This run uses the IHP SG13G2 PDK with a modified .lib file. The gates' delay, capacitance and power values were changed, so the results differ from those of the original IHP SG13G2. The other PDK files (.lef, .gds, wire RC) are unchanged.

===== src/rtl/muldiv_pkg.sv =====
// Shared types for the iterative multiply/divide unit: operation codes and FSM states.
package muldiv_pkg;

    typedef enum logic [1:0] {
        MUL  = 2'd0,
        MULH = 2'd1,
        DIV  = 2'd2,
        REM  = 2'd3
    } op_e;

    typedef enum logic [1:0] {
        IDLE = 2'd0,
        RUN  = 2'd1,
        DONE = 2'd2
    } state_e;

endpackage


===== src/rtl/muldiv_unit.sv =====
// Iterative unsigned multiply / divide unit: one shift-add or restoring-divide step per clock,
// with a one-cycle done pulse and register-file write-back address/enable.
module muldiv_unit
    import muldiv_pkg::*;
#(
    parameter int WIDTH = 8,
    parameter int AW    = 4
) (
    input  logic             clk,
    input  logic             reset,
    input  logic             start,
    input  logic [1:0]       op,
    input  logic [WIDTH-1:0] src_a,
    input  logic [WIDTH-1:0] src_b,
    input  logic [AW-1:0]    wa_in,
    output logic             busy,
    output logic             done,
    output logic [WIDTH-1:0] result,
    output logic [AW-1:0]    wa_out,
    output logic             we_out
);

    localparam int CW = $clog2(WIDTH) + 1;

    state_e            state, state_next;
    logic [CW-1:0]     cnt;
    op_e               op_q;
    logic [WIDTH-1:0]  b_q;
    logic [WIDTH-1:0]  hi_q;
    logic [WIDTH-1:0]  lo_q;
    logic [AW-1:0]     wa_q;

    logic              load;
    logic              step;
    logic              finish;
    logic              busy_d;
    logic              done_d;
    logic              is_mul;
    logic [2*WIDTH-1:0] step_val;
    logic [WIDTH-1:0]  hi_nx;
    logic [WIDTH-1:0]  lo_nx;
    logic [WIDTH-1:0]  result_nx;

    // Shift-add step: hi/lo form the 2*WIDTH accumulator, lo's LSB selects the add.
    function automatic logic [2*WIDTH-1:0] mul_step(input logic [WIDTH-1:0] hi,
                                                     input logic [WIDTH-1:0] lo,
                                                     input logic [WIDTH-1:0] b);
        logic [WIDTH:0] sum;
        sum = {1'b0, hi} + (lo[0] ? {1'b0, b} : '0);
        return {sum, lo[WIDTH-1:1]};
    endfunction

    // Restoring divide step: hi is the partial remainder, lo shifts dividend out and quotient in.
    function automatic logic [2*WIDTH-1:0] div_step(input logic [WIDTH-1:0] hi,
                                                     input logic [WIDTH-1:0] lo,
                                                     input logic [WIDTH-1:0] b);
        logic [WIDTH:0] shifted;
        logic [WIDTH:0] diff;
        shifted = {hi, lo[WIDTH-1]};
        diff    = shifted - {1'b0, b};
        if (diff[WIDTH])
            return {shifted[WIDTH-1:0], lo[WIDTH-2:0], 1'b0};
        else
            return {diff[WIDTH-1:0], lo[WIDTH-2:0], 1'b1};
    endfunction

    // State register
    always_ff @(posedge clk) begin
        if (reset)
            state <= IDLE;
        else
            state <= state_next;
    end

    // Next-state logic
    always_comb begin
        state_next = state;
        case (state)
            IDLE: if (start) state_next = RUN;
            RUN:  if (cnt == CW'(WIDTH - 1)) state_next = DONE;
            DONE: state_next = start ? RUN : IDLE;
            default: state_next = IDLE;
        endcase
    end

    // Output / control decode
    always_comb begin
        load   = 1'b0;
        step   = 1'b0;
        finish = 1'b0;
        busy_d = (state_next == RUN);
        done_d = (state_next == DONE);
        case (state)
            IDLE: load = start;
            RUN: begin
                step   = 1'b1;
                finish = (cnt == CW'(WIDTH - 1));
            end
            DONE: load = start;
            default: ;
        endcase
    end

    assign is_mul   = (op_q == MUL) || (op_q == MULH);
    assign step_val = is_mul ? mul_step(hi_q, lo_q, b_q) : div_step(hi_q, lo_q, b_q);
    assign hi_nx    = step_val[2*WIDTH-1:WIDTH];
    assign lo_nx    = step_val[WIDTH-1:0];

    always_comb begin
        case (op_q)
            MULH:    result_nx = hi_nx;
            REM:     result_nx = hi_nx;
            default: result_nx = lo_nx;
        endcase
    end

    // Datapath and registered outputs
    always_ff @(posedge clk) begin
        if (reset) begin
            cnt    <= '0;
            op_q   <= MUL;
            b_q    <= '0;
            hi_q   <= '0;
            lo_q   <= '0;
            wa_q   <= '0;
            busy   <= 1'b0;
            done   <= 1'b0;
            result <= '0;
            wa_out <= '0;
        end else begin
            busy <= busy_d;
            done <= done_d;
            if (load) begin
                cnt  <= '0;
                op_q <= op_e'(op);
                b_q  <= src_b;
                hi_q <= '0;
                lo_q <= src_a;
                wa_q <= wa_in;
            end else if (step) begin
                cnt  <= cnt + CW'(1);
                hi_q <= hi_nx;
                lo_q <= lo_nx;
            end
            if (finish) begin
                result <= result_nx;
                wa_out <= wa_q;
            end
        end
    end

    assign we_out = done & (|wa_out);

endmodule


===== config.mk =====
export PLATFORM = ihp-sg13g2
export DESIGN_NAME = muldiv_unit
export DESIGN_NICKNAME = d
export VERILOG_FILES = /design/src/rtl/muldiv_pkg.sv /design/src/rtl/muldiv_unit.sv
export SDC_FILE = /design/constraint.sdc
export NUM_CORES = 1
export LEC_CHECK = 0
export BUFFER_PORTS_ARGS = -buffer_cell sg13g2_buf_4
export CORE_MARGIN = 20
export CORE_UTILIZATION = 45
export DETAILED_ROUTE_END_ITERATION = 7
export LIB_FILES = /design/modified/sg13g2_stdcell_typ_1p20V_25C.lib
export PLACE_DENSITY = 0.71
export SLEW_MARGIN = 20
export SYNTH_ARGS = -nofsm -noshare
export SYNTH_HDL_FRONTEND = slang
export SYNTH_SLANG_ARGS = --single-unit

===== constraint.sdc =====
create_clock -name clk -period 1.45 [get_ports clk]
set_input_delay 0.2175 -clock clk [delete_from_list [all_inputs] [get_ports clk]]
set_output_delay 0.2175 -clock clk [all_outputs]
set_load 0.02 [all_outputs]

===== ihp-sg13g2_excerpts/config.mk =====
# From ihp-sg13g2/config.mk (excerpt)
# The design's config.mk overrides what is set with ?=.
export DONT_USE_CELLS += \
sg13g2_lgcp_1 \
sg13g2_sighold \
sg13g2_slgcp_1 \
sg13g2_dfrbp_2
export MIN_ROUTING_LAYER    ?= Metal2
export MAX_ROUTING_LAYER    ?= Metal5

===== ihp-sg13g2_excerpts/tech.lef =====
# From ihp-sg13g2/lef/sg13g2_tech.lef (excerpt)
LAYER Metal1
  TYPE ROUTING ;
  DIRECTION HORIZONTAL ;
  PITCH 0.42 ;
  WIDTH 0.16 ;
END Metal1
LAYER Metal2
  TYPE ROUTING ;
  DIRECTION VERTICAL ;
  PITCH 0.48 ;
  WIDTH 0.20 ;
END Metal2
LAYER Metal3
  TYPE ROUTING ;
  DIRECTION HORIZONTAL ;
  PITCH 0.42 ;
  WIDTH 0.20 ;
END Metal3
LAYER Metal4
  TYPE ROUTING ;
  DIRECTION VERTICAL ;
  PITCH 0.48 ;
  WIDTH 0.20 ;
END Metal4
LAYER Metal5
  TYPE ROUTING ;
  DIRECTION HORIZONTAL ;
  PITCH 0.42 ;
  WIDTH 0.20 ;
END Metal5
# From ihp-sg13g2/lef/sg13g2_stdcell.lef (excerpt)
SITE CoreSite
  CLASS CORE ;
  SIZE 0.48 BY 3.78 ;
END CoreSite

===== ihp-sg13g2_excerpts/setRC.tcl =====
# From ihp-sg13g2/setRC.tcl (excerpt)
# kohm/um and pF/um, for estimates until the routed wires are extracted.
set_layer_rc -layer Metal2 -resistance 2.53519E-03 -capacitance 1.69121E-04
set_layer_rc -layer Metal3 -resistance 1.54329E-03 -capacitance 1.82832E-04
set_layer_rc -layer Metal4 -resistance 6.31424E-04 -capacitance 1.66454E-04
set_layer_rc -layer Metal5 -resistance 6.84051E-04 -capacitance 8.57431E-05
set_wire_rc -signal -resistance 2.07259E-03 -capacitance 1.73072E-04
set_wire_rc -clock -resistance 2.48603E-03 -capacitance 1.44812E-04

===== ihp-sg13g2_excerpts/modified/cells.lib =====
/* modified .lib: these are not the original PDK's values */
/* An excerpt, not the whole library; the values are the modified ones that the flow read. Cells:
   for some kinds of gate, the type with the most instances after synthesis (run 1). It also covers
   part of the worst setup path after layout (run 1). Delay tables are given for some arcs of that
   path, cut to the rows and columns near its slews and loads. Further tables are examples, with
   their first few index points only. Everything else is left out. */
/* /design/modified/sg13g2_stdcell_typ_1p20V_25C.lib (modified) */
library (sg13g2_stdcell_typ_1p20V_25C) {
  delay_model : table_lookup;
  capacitive_load_unit (1,pf);
  leakage_power_unit : "1pW";
  time_unit : "1ns";
  voltage_unit : "1V";
  nom_voltage : 1.2;
  power_lut_template (POWER_7x7ds1) {
    variable_1 : input_transition_time;
    variable_2 : total_output_net_capacitance;
  }
  lu_table_template (TIMING_DELAY_7x7ds1) {
    variable_1 : input_net_transition;
    variable_2 : total_output_net_capacitance;
  }
  power_lut_template (passive_POWER_7x1ds1) {
    variable_1 : input_transition_time;
  }
  cell (sg13g2_a21oi_1) {
    area : 9.072;
    cell_leakage_power : 179.729;
    pin (Y) {
      direction : "output";
      function : "!((A1*A2)+B1)";
      max_capacitance : 0.3;
      timing () {
        related_pin : "A1";
        timing_sense : negative_unate;
        timing_type : combinational;
        cell_rise (TIMING_DELAY_7x7ds1) {
          index_1 ("0.0186, 0.0966, 0.174");
          index_2 ("0.001, 0.0234, 0.039");
          values ( \
            "0.0342444, 0.130453, 0.196177", \
            "0.0530329, 0.154148, 0.220182", \
            "0.0633177, 0.17407, 0.240944" \
          );
        }
      }
      internal_power () {
        related_pin : "B1";
        rise_power (POWER_7x7ds1) {
          index_1 ("0.0186, 0.0966");
          index_2 ("0.001, 0.0234, 0.039");
          values ( \
            "0.00235911, 0.00282981, 0.00278639", \
            "0.00229658, 0.00256801, 0.00261854" \
          );
        }
      }
    }
    pin (A1) {
      direction : "input";
      capacitance : 0.00304406;
      rise_capacitance : 0.00301578;
      fall_capacitance : 0.00307234;
    }
    pin (A2) {
      direction : "input";
      capacitance : 0.00307998;
      rise_capacitance : 0.00312678;
      fall_capacitance : 0.00303319;
    }
    pin (B1) {
      direction : "input";
      capacitance : 0.00290707;
      rise_capacitance : 0.00297829;
      fall_capacitance : 0.00283587;
    }
  }
  cell (sg13g2_and2_1) {
    area : 9.072;
    cell_leakage_power : 240.818;
    pin (X) {
      direction : "output";
      function : "(A*B)";
      max_capacitance : 0.3;
      timing () {
        related_pin : "A";
        timing_sense : positive_unate;
        timing_type : combinational;
        cell_fall (TIMING_DELAY_7x7ds1) {
          index_1 ("0.0186, 0.0966, 0.174");
          index_2 ("0.001, 0.0234");
          values ( \
            "0.0670928, 0.133635", \
            "0.107026, 0.175226", \
            "0.131915, 0.202023" \
          );
        }
      }
    }
    pin (A) {
      direction : "input";
      capacitance : 0.0031782;
      rise_capacitance : 0.00318046;
      fall_capacitance : 0.00317593;
    }
    pin (B) {
      direction : "input";
      capacitance : 0.00317015;
      rise_capacitance : 0.00323687;
      fall_capacitance : 0.00310343;
    }
  }
  cell (sg13g2_buf_1) {
    area : 7.2576;
    cell_leakage_power : 185.333;
    pin (X) {
      direction : "output";
      function : "A";
      max_capacitance : 0.3;
    }
    pin (A) {
      direction : "input";
      capacitance : 0.00316875;
      rise_capacitance : 0.00320982;
      fall_capacitance : 0.00312767;
    }
  }
  cell (sg13g2_buf_2) {
    area : 9.072;
    pin (X) {
      direction : "output";
      function : "A";
      max_capacitance : 0.6;
      timing () {
        related_pin : "A";
        timing_sense : positive_unate;
        timing_type : combinational;
        cell_fall (TIMING_DELAY_7x7ds1) {
          index_1 ("0.0186, 0.0966");
          index_2 ("0.001, 0.0468");
          values ( \
            "0.0592163, 0.118891", \
            "0.0944088, 0.155345" \
          );
        }
      }
    }
    pin (A) {
      direction : "input";
      capacitance : 0.00366696;
      rise_capacitance : 0.0037282;
      fall_capacitance : 0.00360573;
    }
  }
  cell (sg13g2_dfrbpq_1) {
    area : 48.9888;
    cell_leakage_power : 643.25;
    pin (Q) {
      direction : "output";
      function : "IQ";
      max_capacitance : 0.3;
      timing () {
        related_pin : "CLK";
        timing_sense : non_unate;
        timing_type : rising_edge;
        cell_fall (TIMING_DELAY_7x7ds1) {
          index_1 ("0.0186, 0.0966");
          index_2 ("0.001, 0.0234, 0.039");
          values ( \
            "0.104914, 0.1422, 0.165737", \
            "0.130488, 0.16786, 0.19149" \
          );
        }
      }
    }
    pin (CLK) {
      direction : "input";
      capacitance : 0.00368367;
      rise_capacitance : 0.00394924;
      fall_capacitance : 0.00337385;
      internal_power () {
        rise_power (passive_POWER_7x1ds1) {
          index_1 ("0.0186, 0.0966, 0.174");
          values ( \
            "0.0175644, 0.0169502, 0.0169922" \
          );
        }
      }
    }
    pin (D) {
      direction : "input";
      capacitance : 0.00188809;
      rise_capacitance : 0.00187467;
      fall_capacitance : 0.00190153;
    }
    pin (RESET_B) {
      direction : "input";
      capacitance : 0.00676526;
      rise_capacitance : 0.00677846;
      fall_capacitance : 0.00675425;
    }
    ff (IQ,IQN) {
      clear : "RESET_B'";
      clocked_on : "CLK";
      next_state : "D";
    }
  }
  cell (sg13g2_inv_1) {
    area : 5.4432;
    cell_leakage_power : 109.626;
    pin (Y) {
      direction : "output";
      function : "!(A)";
      max_capacitance : 0.3;
      timing () {
        related_pin : "A";
        timing_sense : negative_unate;
        timing_type : combinational;
        cell_rise (TIMING_DELAY_7x7ds1) {
          index_1 ("0.0186, 0.0966, 0.174");
          index_2 ("0.001, 0.0234");
          values ( \
            "0.0180969, 0.0747093", \
            "0.0350534, 0.112094", \
            "0.0435242, 0.141706" \
          );
        }
      }
    }
    pin (A) {
      direction : "input";
      capacitance : 0.0042725;
      rise_capacitance : 0.00434961;
      fall_capacitance : 0.00419541;
    }
  }
  cell (sg13g2_mux2_1) {
    area : 18.144;
    cell_leakage_power : 369.509;
    pin (X) {
      direction : "output";
      function : "(!S*A0)+(S*A1)";
      max_capacitance : 0.3;
      timing () {
        related_pin : "A1";
        timing_sense : positive_unate;
        timing_type : combinational;
        cell_fall (TIMING_DELAY_7x7ds1) {
          index_1 ("0.0186, 0.0966");
          index_2 ("0.0234, 0.039");
          values ( \
            "0.108214, 0.13185", \
            "0.128795, 0.152554" \
          );
        }
      }
    }
    pin (A0) {
      direction : "input";
      capacitance : 0.00350349;
      rise_capacitance : 0.00355699;
      fall_capacitance : 0.00344998;
    }
    pin (A1) {
      direction : "input";
      capacitance : 0.00363461;
      rise_capacitance : 0.00368789;
      fall_capacitance : 0.00358132;
    }
    pin (S) {
      direction : "input";
      capacitance : 0.00636339;
      rise_capacitance : 0.0064217;
      fall_capacitance : 0.00630508;
    }
  }
  cell (sg13g2_nand2_1) {
    area : 7.2576;
    cell_leakage_power : 115.369;
    pin (Y) {
      direction : "output";
      function : "!(A*B)";
      max_capacitance : 0.3;
      internal_power () {
        related_pin : "B";
        rise_power (POWER_7x7ds1) {
          index_1 ("0.0186, 0.0966");
          index_2 ("0.001, 0.0234, 0.039");
          values ( \
            "0.00237851, 0.00255841, 0.00252831", \
            "0.00219249, 0.00239242, 0.00239876" \
          );
        }
      }
    }
    pin (A) {
      direction : "input";
      capacitance : 0.00305909;
      rise_capacitance : 0.0031033;
      fall_capacitance : 0.00301487;
    }
    pin (B) {
      direction : "input";
      capacitance : 0.00315681;
      rise_capacitance : 0.00328179;
      fall_capacitance : 0.00303181;
    }
  }
  cell (sg13g2_nand2b_1) {
    area : 9.072;
    pin (Y) {
      direction : "output";
      function : "!(!A_N*B)";
      max_capacitance : 0.3;
      timing () {
        related_pin : "A_N";
        timing_sense : positive_unate;
        timing_type : combinational;
        cell_fall (TIMING_DELAY_7x7ds1) {
          index_1 ("0.0186, 0.0966");
          index_2 ("0.001, 0.0234, 0.039");
          values ( \
            "0.0601443, 0.152339, 0.213854", \
            "0.0910638, 0.183828, 0.245491" \
          );
        }
      }
    }
    pin (A_N) {
      direction : "input";
      capacitance : 0.00237671;
      rise_capacitance : 0.00240843;
      fall_capacitance : 0.002345;
    }
    pin (B) {
      direction : "input";
      capacitance : 0.00320689;
      rise_capacitance : 0.00333233;
      fall_capacitance : 0.00308146;
    }
  }
  cell (sg13g2_nor2_1) {
    area : 7.2576;
    cell_leakage_power : 150.921;
    pin (Y) {
      direction : "output";
      function : "!(A+B)";
      max_capacitance : 0.3;
    }
    pin (A) {
      direction : "input";
      capacitance : 0.00349678;
      rise_capacitance : 0.00346401;
      fall_capacitance : 0.00352956;
    }
    pin (B) {
      direction : "input";
      capacitance : 0.00335692;
      rise_capacitance : 0.00344169;
      fall_capacitance : 0.00327214;
    }
  }
  cell (sg13g2_nor3_1) {
    area : 9.072;
    pin (Y) {
      direction : "output";
      function : "!(A+B+C)";
      max_capacitance : 0.3;
      timing () {
        related_pin : "B";
        timing_sense : negative_unate;
        timing_type : combinational;
        cell_rise (TIMING_DELAY_7x7ds1) {
          index_1 ("0.0186, 0.0966");
          index_2 ("0.001, 0.0234");
          values ( \
            "0.0556365, 0.210729", \
            "0.0752567, 0.233137" \
          );
        }
      }
    }
    pin (A) {
      direction : "input";
      capacitance : 0.00346263;
      rise_capacitance : 0.00341565;
      fall_capacitance : 0.00350959;
    }
    pin (B) {
      direction : "input";
      capacitance : 0.0034756;
      rise_capacitance : 0.00346455;
      fall_capacitance : 0.00348666;
    }
    pin (C) {
      direction : "input";
      capacitance : 0.00333357;
      rise_capacitance : 0.00342261;
      fall_capacitance : 0.00324454;
    }
  }
  cell (sg13g2_o21ai_1) {
    area : 9.072;
    cell_leakage_power : 158.3;
    pin (Y) {
      direction : "output";
      function : "!((A1+A2)*B1)";
      max_capacitance : 0.3;
      timing () {
        related_pin : "A2";
        timing_sense : negative_unate;
        timing_type : combinational;
        cell_rise (TIMING_DELAY_7x7ds1) {
          index_1 ("0.0186, 0.0966");
          index_2 ("0.001, 0.0234");
          values ( \
            "0.0678412, 0.250982", \
            "0.101961, 0.292311" \
          );
        }
      }
    }
    pin (A1) {
      direction : "input";
      capacitance : 0.00438302;
      rise_capacitance : 0.00450343;
      fall_capacitance : 0.0042626;
    }
    pin (A2) {
      direction : "input";
      capacitance : 0.00434278;
      rise_capacitance : 0.0045858;
      fall_capacitance : 0.00409976;
    }
    pin (B1) {
      direction : "input";
      capacitance : 0.00417252;
      rise_capacitance : 0.00428951;
      fall_capacitance : 0.00405553;
    }
  }
  cell (sg13g2_or4_2) {
    area : 16.3296;
    cell_leakage_power : 357.179;
    pin (X) {
      direction : "output";
      function : "(A+B+C+D)";
      max_capacitance : 0.6;
      timing () {
        related_pin : "A";
        timing_sense : positive_unate;
        timing_type : combinational;
        cell_rise (TIMING_DELAY_7x7ds1) {
          index_1 ("0.0186, 0.0966, 0.174");
          index_2 ("0.001, 0.0468");
          values ( \
            "0.067612, 0.133403", \
            "0.107096, 0.173105", \
            "0.135839, 0.203415" \
          );
        }
      }
    }
    pin (A) {
      direction : "input";
      capacitance : 0.00374916;
      rise_capacitance : 0.00376476;
      fall_capacitance : 0.00373356;
    }
    pin (B) {
      direction : "input";
      capacitance : 0.00364289;
      rise_capacitance : 0.00368977;
      fall_capacitance : 0.00359601;
    }
    pin (C) {
      direction : "input";
      capacitance : 0.00359671;
      rise_capacitance : 0.00366784;
      fall_capacitance : 0.00352558;
    }
    pin (D) {
      direction : "input";
      capacitance : 0.00347197;
      rise_capacitance : 0.00362546;
      fall_capacitance : 0.00331849;
    }
  }
  cell (sg13g2_tiehi) {
    area : 7.2576;
    cell_leakage_power : 60.9694;
    pin (L_HI) {
      direction : "output";
      function : "1";
    }
  }
  cell (sg13g2_xnor2_1) {
    area : 14.5152;
    cell_leakage_power : 307.732;
    pin (Y) {
      direction : "output";
      function : "!(A^B)";
      max_capacitance : 0.3;
      timing () {
        related_pin : "A";
        timing_sense : non_unate;
        timing_type : combinational;
        cell_rise (TIMING_DELAY_7x7ds1) {
          index_1 ("0.0186, 0.0966, 0.174");
          index_2 ("0.001, 0.0234");
          values ( \
            "0.041341, 0.141675", \
            "0.0622727, 0.166123", \
            "0.0752759, 0.187239" \
          );
        }
      }
    }
    pin (A) {
      direction : "input";
      capacitance : 0.00730833;
      rise_capacitance : 0.00735147;
      fall_capacitance : 0.00726518;
    }
    pin (B) {
      direction : "input";
      capacitance : 0.0066148;
      rise_capacitance : 0.00664249;
      fall_capacitance : 0.00658711;
    }
  }
}

Results with the modified .lib:
; ---- Use of the excerpt's cells after synthesis (run 1)
[synth_cell_usage]
columns = lib_cell, count, total_area_um2
row1 = nand2_1, 69, 500.8
row2 = a21oi_1, 57, 517.1
row3 = dfrbpq_1, 48, 2351.5
row4 = o21ai_1, 45, 408.2
row5 = nor2_1, 34, 246.8
row6 = buf_1, 21, 152.4
row7 = xnor2_1, 18, 261.3
row8 = mux2_1, 13, 235.9
row9 = nor3_1, 13, 117.9
row10 = and2_1, 11, 99.8
row11 = inv_1, 11, 59.9
row12 = nand2b_1, 10, 90.7
row13 = or4_2, 3, 49.0
row14 = buf_2, 3, 27.2
row15 = tiehi, 1, 7.3
row16 = other types (23), 104, 1216.9
row17 = all cells, 461, 6342.6

; ---- Slew, load and delay along the final worst setup path (run 1)
; With extracted wires. A load is pins plus wire; the timer also models wire resistance, so a delay can differ from the table's value at that load.
[layout_launch]
kind = register to register
launch_clock_arrival_ns = 0.2463
[layout_path_arcs]
columns = lib_cell, arc, edge_in_out, wire_delay_in_ns, input_slew_ns, fanout, load_cap_pF, cell_delay_ns
row1 = dfrbpq_1, CLK -> Q, rise -> fall, 0.0000, 0.0521, 7, 0.0294, 0.1622
row2 = nand2b_1, A_N -> Y, fall -> fall, 0.0002, 0.0651, 2, 0.0087, 0.1103
row3 = nor3_1, B -> Y, fall -> rise, 0.0001, 0.0621, 2, 0.0114, 0.1395
row4 = o21ai_1, A1 -> Y, rise -> fall, 0.0001, 0.1370, 1, 0.0067, 0.1278
row5 = buf_2, A -> X, fall -> fall, 0.0001, 0.0795, 4, 0.0173, 0.1082
row6 = and4_1, C -> X, fall -> fall, 0.0001, 0.0386, 1, 0.0077, 0.1194
row7 = mux2_1, A1 -> X, fall -> fall, 0.0001, 0.0444, 6, 0.0314, 0.1269
row8 = and2_1, A -> X, fall -> fall, 0.0002, 0.0715, 1, 0.0046, 0.1051
row9 = o21ai_1, A2 -> Y, fall -> rise, 0.0000, 0.0310, 1, 0.0060, 0.1142
row10 = nand4_1, C -> Y, rise -> fall, 0.0001, 0.1091, 1, 0.0047, 0.1326
row11 = o21ai_1, A2 -> Y, fall -> rise, 0.0000, 0.0914, 1, 0.0042, 0.1265
[layout_capture]
arrival_time_ns = 1.6199
required_ns = 1.6109
path_slack_ns = -0.0090

Results with the modified .lib:
==> impl_metrics.ini, run 1 <==
[outcome]
status = finished with violations
violations = negative setup slack

[finish]
finalNetCount = 624
antennaDiodeCount = 0
stdcell_count = 597
layout-drive-gt1-share = 0.142
syn2layout_area_growth_pct = 21.0

[drt]
drc = 0
ant_nets = 0
drt_pass1_iterations = 5
routed_via_density = 6.03
detail_route.wl_per_cell_um = 23.6
wl_um = 14100
drtIter0Drc = 214
vias = 3601

[clock_network]
cts_made_buffers = 9
clockBufferDepth = 2
htree_levels = 3
clkTransAtPathRegs_ns = 0.06
clock-sinks = 48
cts_tree = done
clk_latency_ns = 0.25
cts_root_buf = buf_4

[yosys]
synth_top_area_frac = 0.371
synthXorXnorAreaFrac = 0.0572
synth.distinct_cells = 38
yosys_warnings = 1
synthTopCellsByCount = nand2_1, a21oi_1, dfrbpq_1
synth_flop_cell = dfrbpq_1
yosysTopAreaCell = dfrbpq_1
synth_mux_area_frac = 0.0403
synth-seq-cells = 48
seq_area_frac_synth = 0.371
yosysMostFrequentCell = nand2_1
synthesis.area_um2 = 6340
synth_compound_area_frac = 0.192
synthSimpleGateAreaFrac = 0.278
synth_comb_area_leader = simple AND/OR/NAND/NOR gates
synthCells = 461
syn_area_per_cell_um2 = 13.8
synth.area.top_cells = dfrbpq_1, a21oi_1, nand2_1, o21ai_1, xnor2_1

[power_and_ir_drop]
switching_power_mw = 0.700
leakagePower_nw = 452
p_comb_frac = 0.137
pwr-share-seq = 0.702
p_per_area_nw_per_um2 = 551
clkPwrFrac = 0.161
swShare = 0.166
peakVddDrop_v = 0.00393
p_int_mw = 3.52
power_mw = 4.23

[critical_path]
slowest_delay_ns = 0.16
crit_required_ns = 1.61
critPathBufInv = 1
crit_path_end_kind = register
crit_fanout = 7
reg2reg_depth = 10
cp_common_cell = o21ai_1
cp.depth = 10
crit_family = simple AND/OR/NAND/NOR gates
path_cells = nand2b_1, nor3_1, o21ai_1, buf_2, and4_1, mux2_1, and2_1, o21ai_1, nand4_1, o21ai_1
worstPathArrival_ns = 1.62
path_class = register to register
cp_slowest_cell = dfrbpq_1
cp-start-kind = register

[global_routing]
grt_antenna_before_repair = 0
grt_max_degree = 9
track_usage = 0.0762
grt_overflow_total = 0
grt_pass1_wl_um = 22600
grt_pass1_vias = 3668

[timing]
finalSetupViolCount = 1
tightest_slew_ns = 0.298
maxSlewHeadroom = 0.881
finalCriticalPeriod_ns = 1.46
fin_skew_ns = 0.00956
final_hold_viol_count = 0
fin_tns_setup_ns = -0.00899
slew_violations = 0
fin_crit_sh = 1.01
timing.fmax_mhz = 685
rsz0062_at_grt = true
fanout_violations = 0
fin_ws_ns = -0.00899

[hold_path]
hold_class = primary input to register
worstHoldPathCells = 3

[placement]
port_buffers = 39
finalWeightedCongestion = 0.520
hpwl_um = 11200
dp.cells = 577

[floorplanning]
n_tap_cell = 0
core_area_um2 = 13400
ios = 40
die_w_um = 159
rows = 30
fp.dieArea_um2 = 25200
fp.dieH_um = 159
start_util = 0.472

[job]
maxCapViolCount = 0
==> cell usage in the layout, fill, tap and decap left out, drive strengths merged <==
master / count
tiehi: 48
and4: 3
xnor2: 18
a21oi: 58
a221oi: 1
nand3b: 7
nor2b: 5
nand4: 8
nor2: 35
dfrbpq: 48
and2: 12
nand2: 70
or3: 3
nand2b: 12
or4: 3
mux2: 14
a21o: 8
and3: 2
nor4: 3
buf: 120
or2: 3
inv: 14
o21ai: 45
nand3: 22
a22oi: 15
xor2: 7
nor3: 13
==> through the flow <==
step / hold WS [ns] / util / setup WS, ns / area [µm²]
detailed placement: 0.209 / 0.551 / -0.0282 / 7400
floorplan: 0.194 / - / 0.0677 / 6680
CTS: 0.0971 / 0.562 / 0.00209 / 7560
finish: 0.110 / 0.571 / -0.00899 / 7670
global route: 0.0856 / 0.571 / -0.0927 / 7670
global placement: 0.205 / 0.551 / 0.0393 / 7400
==> metal layers <==
metal / vias up / GRT usage / routed length (µm)
Metal5: - / 0 / 1
Metal4: 2 / 0.00196 / 867
Metal3: 133 / 0.116 / 5990
Metal2: 1607 / 0.196 / 7200
Metal1: 1859 / - / -
==> power by group through the flow <==
| stage | combinational (mW) | sequential [mW] | clock [mW] |
|---|---|---|---|
| after CTS | 0.560 | 2.96 | 0.703 |
| after global routing | 0.625 | 2.97 | 0.746 |
| after detailed placement | 0.549 | 3.01 | 0 |
| final | 0.579 | 2.97 | 0.679 |
| after floorplan | 0.413 | 2.99 | 0 |
| after global placement | 0.539 | 3.00 | 0 |
==> final timing paths <==
kind,start,to,slack (ns)
max reg2reg,b_q[5],hi_q[7],-0.009
max,b_q[5],hi_q[7],-0.009
min reg2reg,wa_q[3],wa_q[3],0.22
min,src_b[5],b_q[5],0.11
==> logic make-up after synthesis <==
| kind of cell | after synthesis |
|---|---|
| AND/OR/NAND/NOR | 201 |
| AO/OA/AOI/OAI | 127 |
| other | 1 |
| flip-flops | 48 |
| XOR/XNOR | 25 |
| multiplexers | 14 |
| buffers and inverters | 45 |
==> state kept, by name, indices dropped and copies added, names as in the netlist <==
name / flops
b_q: 8
busy: 1
cnt: 4
hi_q: 8
lo_q: 8
op_q: 2
result: 8
state: 1
wa_out: 4
wa_q: 4
==> cell type report <==
| type | count | area [µm²] |
|---|---|---|
| Clock buffer | 9 | 131 |
| Fill cell | 798 | 5770 |
| Inverter | 14 | 90.7 |
| Multi-Input combinational cell | 367 | 3630 |
| Sequential cell | 48 | 2360 |
| Tie cell | 48 | 348 |
| Timing Repair Buffer | 111 | 1110 |
==> worst register-to-register path, delay by kind of cell (launching register included) <==
family          cells  stage delay (ns)
simple gates        5             0.61
mux                 1             0.13
flops               1             0.16
buf+inv             1             0.11
compound gates      3             0.37
==> what timing repair did <==
item	CTS	global route
setup buffers	2	9
gates resized for setup	1	15
pin swaps	6	18
hold buffers	0	0
setup endpoints to repair	3	14
gates cloned	0	0
Note: power is estimated with default switching activity, not from simulation.
==> run 2, diff against run 1 <==
CORE_ASPECT_RATIO = 0.75   (was unset)
Results with the modified .lib:
==> impl_metrics.ini, run 2 (same netlist as run 1, synthesis figures left out) <==
[outcome]
status = completed

[clock_network]
clk_latency_ns = 0.25
clockBufferDepth = 2
htree_levels = 3
cts_tree = done
cts_made_buffers = 9
clock-sinks = 48
cts_root_buf = buf_4
hold_buffers = 0
clkTransAtPathRegs_ns = 0.06

[placement]
port_buffers = 39
finalWeightedCongestion = 0.487
dpl_cell_area_um2 = 7400
hpwl_um = 11300

[drt]
drt_pass1_iterations = 4
vias = 3656
routed_via_density = 5.99
wl_metal3_um = 6360
wl_um = 14500
drc = 0
detail_route.wl_per_cell_um = 23.8
metal4_length_um = 638
drtIter0Drc = 180
ant_nets = 0
wl_metal2_um = 7510

[job]
maxCapViolCount = 0

[timing]
tightest_slew_ns = 0.453
fin_tns_setup_ns = 0
holdWs_ns = 0.110
timing.fmax_mhz = 699
finalCriticalPeriod_ns = 1.43
fanout_violations = 0
slew_violations = 0
fin_skew_ns = 0.0142
maxSlewHeadroom = 0.819
rsz0062_at_grt = true
fin_crit_sh = 0.987
finalSetupViolCount = 0
final_hold_viol_count = 0

[floorplanning]
die_w_um = 177
rows = 26
n_tap_cell = 0
fp.dieH_um = 143
ios = 40
core_area_um2 = 13400
fp.dieArea_um2 = 25300
start_util = 0.472

[critical_path]
crit_fanout = 5
crit_path_end_kind = register
crit_required_ns = 1.61
path_cells = nand2b_2, a221oi_1, or4_2, nand4_1, buf_2, buf_2, a21oi_2, a21oi_1, xnor2_1, o21ai_1, nand4_1
path_class = register to register
slowest_delay_ns = 0.17
rr_endpoint = result[7]
crit_family = simple AND/OR/NAND/NOR gates
rr_startpoint = lo_q[7]
cp-start-kind = register
worstPathArrival_ns = 1.59
critPathBufInv = 2
regToRegSetupSlack_ns = 0.02
reg2reg_depth = 11
cp_slowest_cell = a221oi_1

[power_and_ir_drop]
pwr-share-seq = 0.698
p_comb_frac = 0.140
power_mw = 4.26
switching_power_mw = 0.721
p_int_mw = 3.54
peakVddDrop_v = 0.00583
leakagePower_nw = 450
swShare = 0.169
p_per_area_nw_per_um2 = 545
clkPwrFrac = 0.162

[global_routing]
grt_max_degree = 9
track_usage = 0.0771
grt_pass1_vias = 3652
grt_overflow_total = 0
grt_antenna_before_repair = 0
grt_pass1_wl_um = 22400

[finish]
final_cell_mix = buf_1, nand2_1, a21oi_1
final_common_cell = buf_1
layout-drive-gt1-share = 0.154
finalNetCount = 637
final_area_um2 = 7810
antennaDiodeCount = 0
syn2layout_area_growth_pct = 23.1

[hold_path]
hp-start = op[0]
worstHoldPathCells = 3
hold_class = primary input to register
min_to = op_q[0]
-- run 2: worst max path at each step --
stage | endpoint | slack, ns | cells after the start | from
floorplan | hi_q[4] | 0.07 | 10 | lo_q[7]
global placement | result[6] | 0.03 | 9 | b_q[0]
detailed placement | result[6] | -0.05 | 9 | b_q[0]
CTS | hi_q[4] | 0.001 | 9 | b_q[5]
global route | result[7] | -0.09 | 11 | b_q[1]
finish | result[7] | 0.02 | 11 | lo_q[7]
-- run 2: routing by layer --
metal,part of all wire,global-route usage
Metal5,0,0
Metal4,0.044,0.00315
Metal3,0.44,0.124
Metal2,0.52,0.191
-- run 2: metrics by stage --
| step | util | setup WS [ns] | instances |
|---|---|---|---|
| final | 0.581 | 0.0187 | 610 |
| after global placement | 0.551 | 0.0284 | 578 |
| after CTS | 0.568 | 0.00131 | 600 |
| after detailed placement | 0.551 | -0.0458 | 578 |
| after global routing | 0.581 | -0.0855 | 610 |
| after floorplan | - | 0.0677 | 508 |
-- run 2: cell type report --
class,instances,area (µm²)
Timing Repair Buffer,124,1230
Multi-Input combinational cell,367,3650
Fill cell,768,5640
Inverter,14,90.7
Sequential cell,48,2370
Clock buffer,9,131
Tie cell,48,348
-- run 2: power by group through the flow --
stage | clock [mW] | combinational (mW) | sequential, mW
5_1_grt | 0.752 | 0.643 | 2.97
2_1_floorplan | 0 | 0.413 | 2.99
3_3_place_gp | 0 | 0.546 | 3.00
3_5_place_dp | 0 | 0.553 | 3.01
6_report | 0.689 | 0.598 | 2.97
4_1_cts | 0.710 | 0.565 | 2.96
-- run 2: worst register-to-register path: stages (launching register included) --
cell,delay (ns)
dfrbpq_2,0.14
nand2b_2,0.10
a221oi_1,0.17
or4_2,0.14
nand4_1,0.10
buf_2,0.12
buf_2,0.09
a21oi_2,0.09
a21oi_1,0.05
xnor2_1,0.10
o21ai_1,0.14
nand4_1,0.11
-- run 2: what timing repair did --
action | in CTS | in global routing
endpoints found under the setup margin | 4 | 14
pin swaps | 4 | 19
setup buffers | 13 | 12
gates resized for setup | 1 | 30
==> run 3, diff against run 2 <==
GPL_TIMING_DRIVEN = 0   (was unset)
Results with the modified .lib:
==> impl_metrics.ini, run 3 (same netlist as run 1, synthesis figures left out) <==
[outcome]
status = finished with violations
violations = negative setup slack

[floorplanning]
core_area_um2 = 13400
rows = 26
start_util = 0.472
ios = 40
die_w_um = 177
fp.dieH_um = 143
fp.dieArea_um2 = 25300
n_tap_cell = 0

[clock_network]
cts_made_buffers = 9
cts_root_buf = buf_4
htree_levels = 3
cts_tree = done
clockBufferDepth = 2
clock-sinks = 48
hold_buffers = 0
clkTransAtPathRegs_ns = 0.06
clk_latency_ns = 0.25

[drt]
routed_via_density = 6.08
wl_um = 15700
vias = 3767
drt_pass1_iterations = 4
detail_route.wl_per_cell_um = 25.3
ant_nets = 0
drtIter0Drc = 249
drc = 0

[placement]
dp.cells = 570
dpl_cell_area_um2 = 7410
port_buffers = 38
finalWeightedCongestion = 0.486
hpwl_um = 11700

[critical_path]
regToRegSetupSlack_ns = -0.11
setup.worst_path.start = b_q[5]
crit_fanout = 4
crit_required_ns = 1.61
rr_endpoint = result[6]
worstPathArrival_ns = 1.71
reg2reg_depth = 14
path_class = register to register
crit_path_end_kind = register
rr_startpoint = b_q[5]
cp-start-kind = register

[timing]
rsz0062_at_grt = true
fin_ws_ns = -0.106
tightest_slew_ns = 0.345
finalCriticalPeriod_ns = 1.56
timing.fmax_mhz = 643
final_hold_viol_count = 0
fin_tns_setup_ns = -0.591
holdWs_ns = 0.104
fin_crit_sh = 1.07
finalSetupViolCount = 11
maxSlewHeadroom = 0.863
slew_violations = 0
fin_skew_ns = 0.00942
fanout_violations = 0

[finish]
finalNetCount = 647
stdcell_count = 620
syn2layout_area_growth_pct = 29.5
final-seq-area_um2 = 2380
final_cell_mix = buf_1, nand2_1, a21oi_1
final_common_cell = buf_1
final_area_um2 = 8220
antennaDiodeCount = 0
fillCellCount = 731
multi_input_area_um2 = 3700
layout-drive-gt1-share = 0.190
final_util = 0.611

[global_routing]
grt_pass1_vias = 3700
grt_antenna_before_repair = 0
grt_overflow_total = 0
track_usage = 0.0829
grt_pass1_wl_um = 23700
grt_max_degree = 9

[power_and_ir_drop]
p_comb_frac = 0.181
peakVddDrop_v = 0.0155
pwr-share-seq = 0.665
switching_power_mw = 0.778
p_per_area_nw_per_um2 = 544
clkPwrFrac = 0.154
p_int_mw = 3.69
leakagePower_nw = 444
swShare = 0.174

[job]
maxCapViolCount = 0

[hold_path]
hold_class = primary input to register
worstHoldPathCells = 3
min_to = b_q[5]
hp-start = src_b[5]
==> run 3: routing by layer <==
| layer | vias to the layer above | global-route usage | wire [µm] |
|---|---|---|---|
| Metal1 | 1907 | - | - |
| Metal2 | 1735 | 0.205 | 7920 |
| Metal3 | 125 | 0.134 | 7050 |
| Metal4 | 0 | 0.00222 | 695 |
| Metal5 | - | 0 | 0 |
==> run 3: through the flow <==
stage,power (mW),setup WS [ns]
floorplan,3.40,0.0677
global placement,3.55,-0.172
detailed placement,3.58,-0.469
CTS,4.37,-0.0765
global route,4.57,-0.223
finish,4.47,-0.106
==> run 3: layout make-up <==
| cell class | instances | area share |
|---|---|---|
| Multi-Input combinational cell | 367 | 0.450 |
| Sequential cell | 48 | 0.289 |
| Timing Repair Buffer | 109 | 0.165 |
| Tie cell | 48 | 0.0424 |
| Buffer | 25 | 0.0274 |
| Clock buffer | 9 | 0.0159 |
| Inverter | 14 | 0.0104 |
==> run 3: power by group through the flow <==
stage | logic [mW] | clock network (mW) | registers [mW]
floorplan | 0.413 | 0 | 2.99
global placement | 0.547 | 0 | 3.00
detailed placement | 0.582 | 0 | 3.00
CTS | 0.701 | 0.705 | 2.96
global route | 0.857 | 0.744 | 2.97
finish | 0.808 | 0.687 | 2.97
==> run 3: what timing repair did <==
action	in CTS	in global routing
gates cloned	0	0
hold endpoints to repair	0	0
pin swaps	32	36
setup buffers	29	21
resized for setup	43	29
endpoints found under the setup margin	17	16
==> run 3: worst max path at each step <==
| stage | endpoint | cells after the start | slack, ns |
|---|---|---|---|
| 2_1_floorplan | hi_q[4] | 10 | 0.07 |
| 3_3_place_gp | hi_q[4] | 10 | -0.17 |
| 3_5_place_dp | hi_q[4] | 12 | -0.47 |
| 4_1_cts | hi_q[4] | 11 | -0.08 |
| 5_1_grt | hi_q[7] | 10 | -0.22 |
| 6_report | result[6] | 14 | -0.11 |
==> run 3: critical path, cell delays in order (launching register included) <==
cell and delay, ns:
dfrbpq_2 0.14, buf_8 0.07, buf_16 0.07, nor2b_1 0.06, a21o_1 0.09, a22oi_1 0.10
buf_1 0.11, and4_1 0.19, mux2_2 0.09, buf_8 0.08, buf_1 0.07, nand3b_1 0.10
xnor2_1 0.12, nor2_1 0.06, o21ai_1 0.10
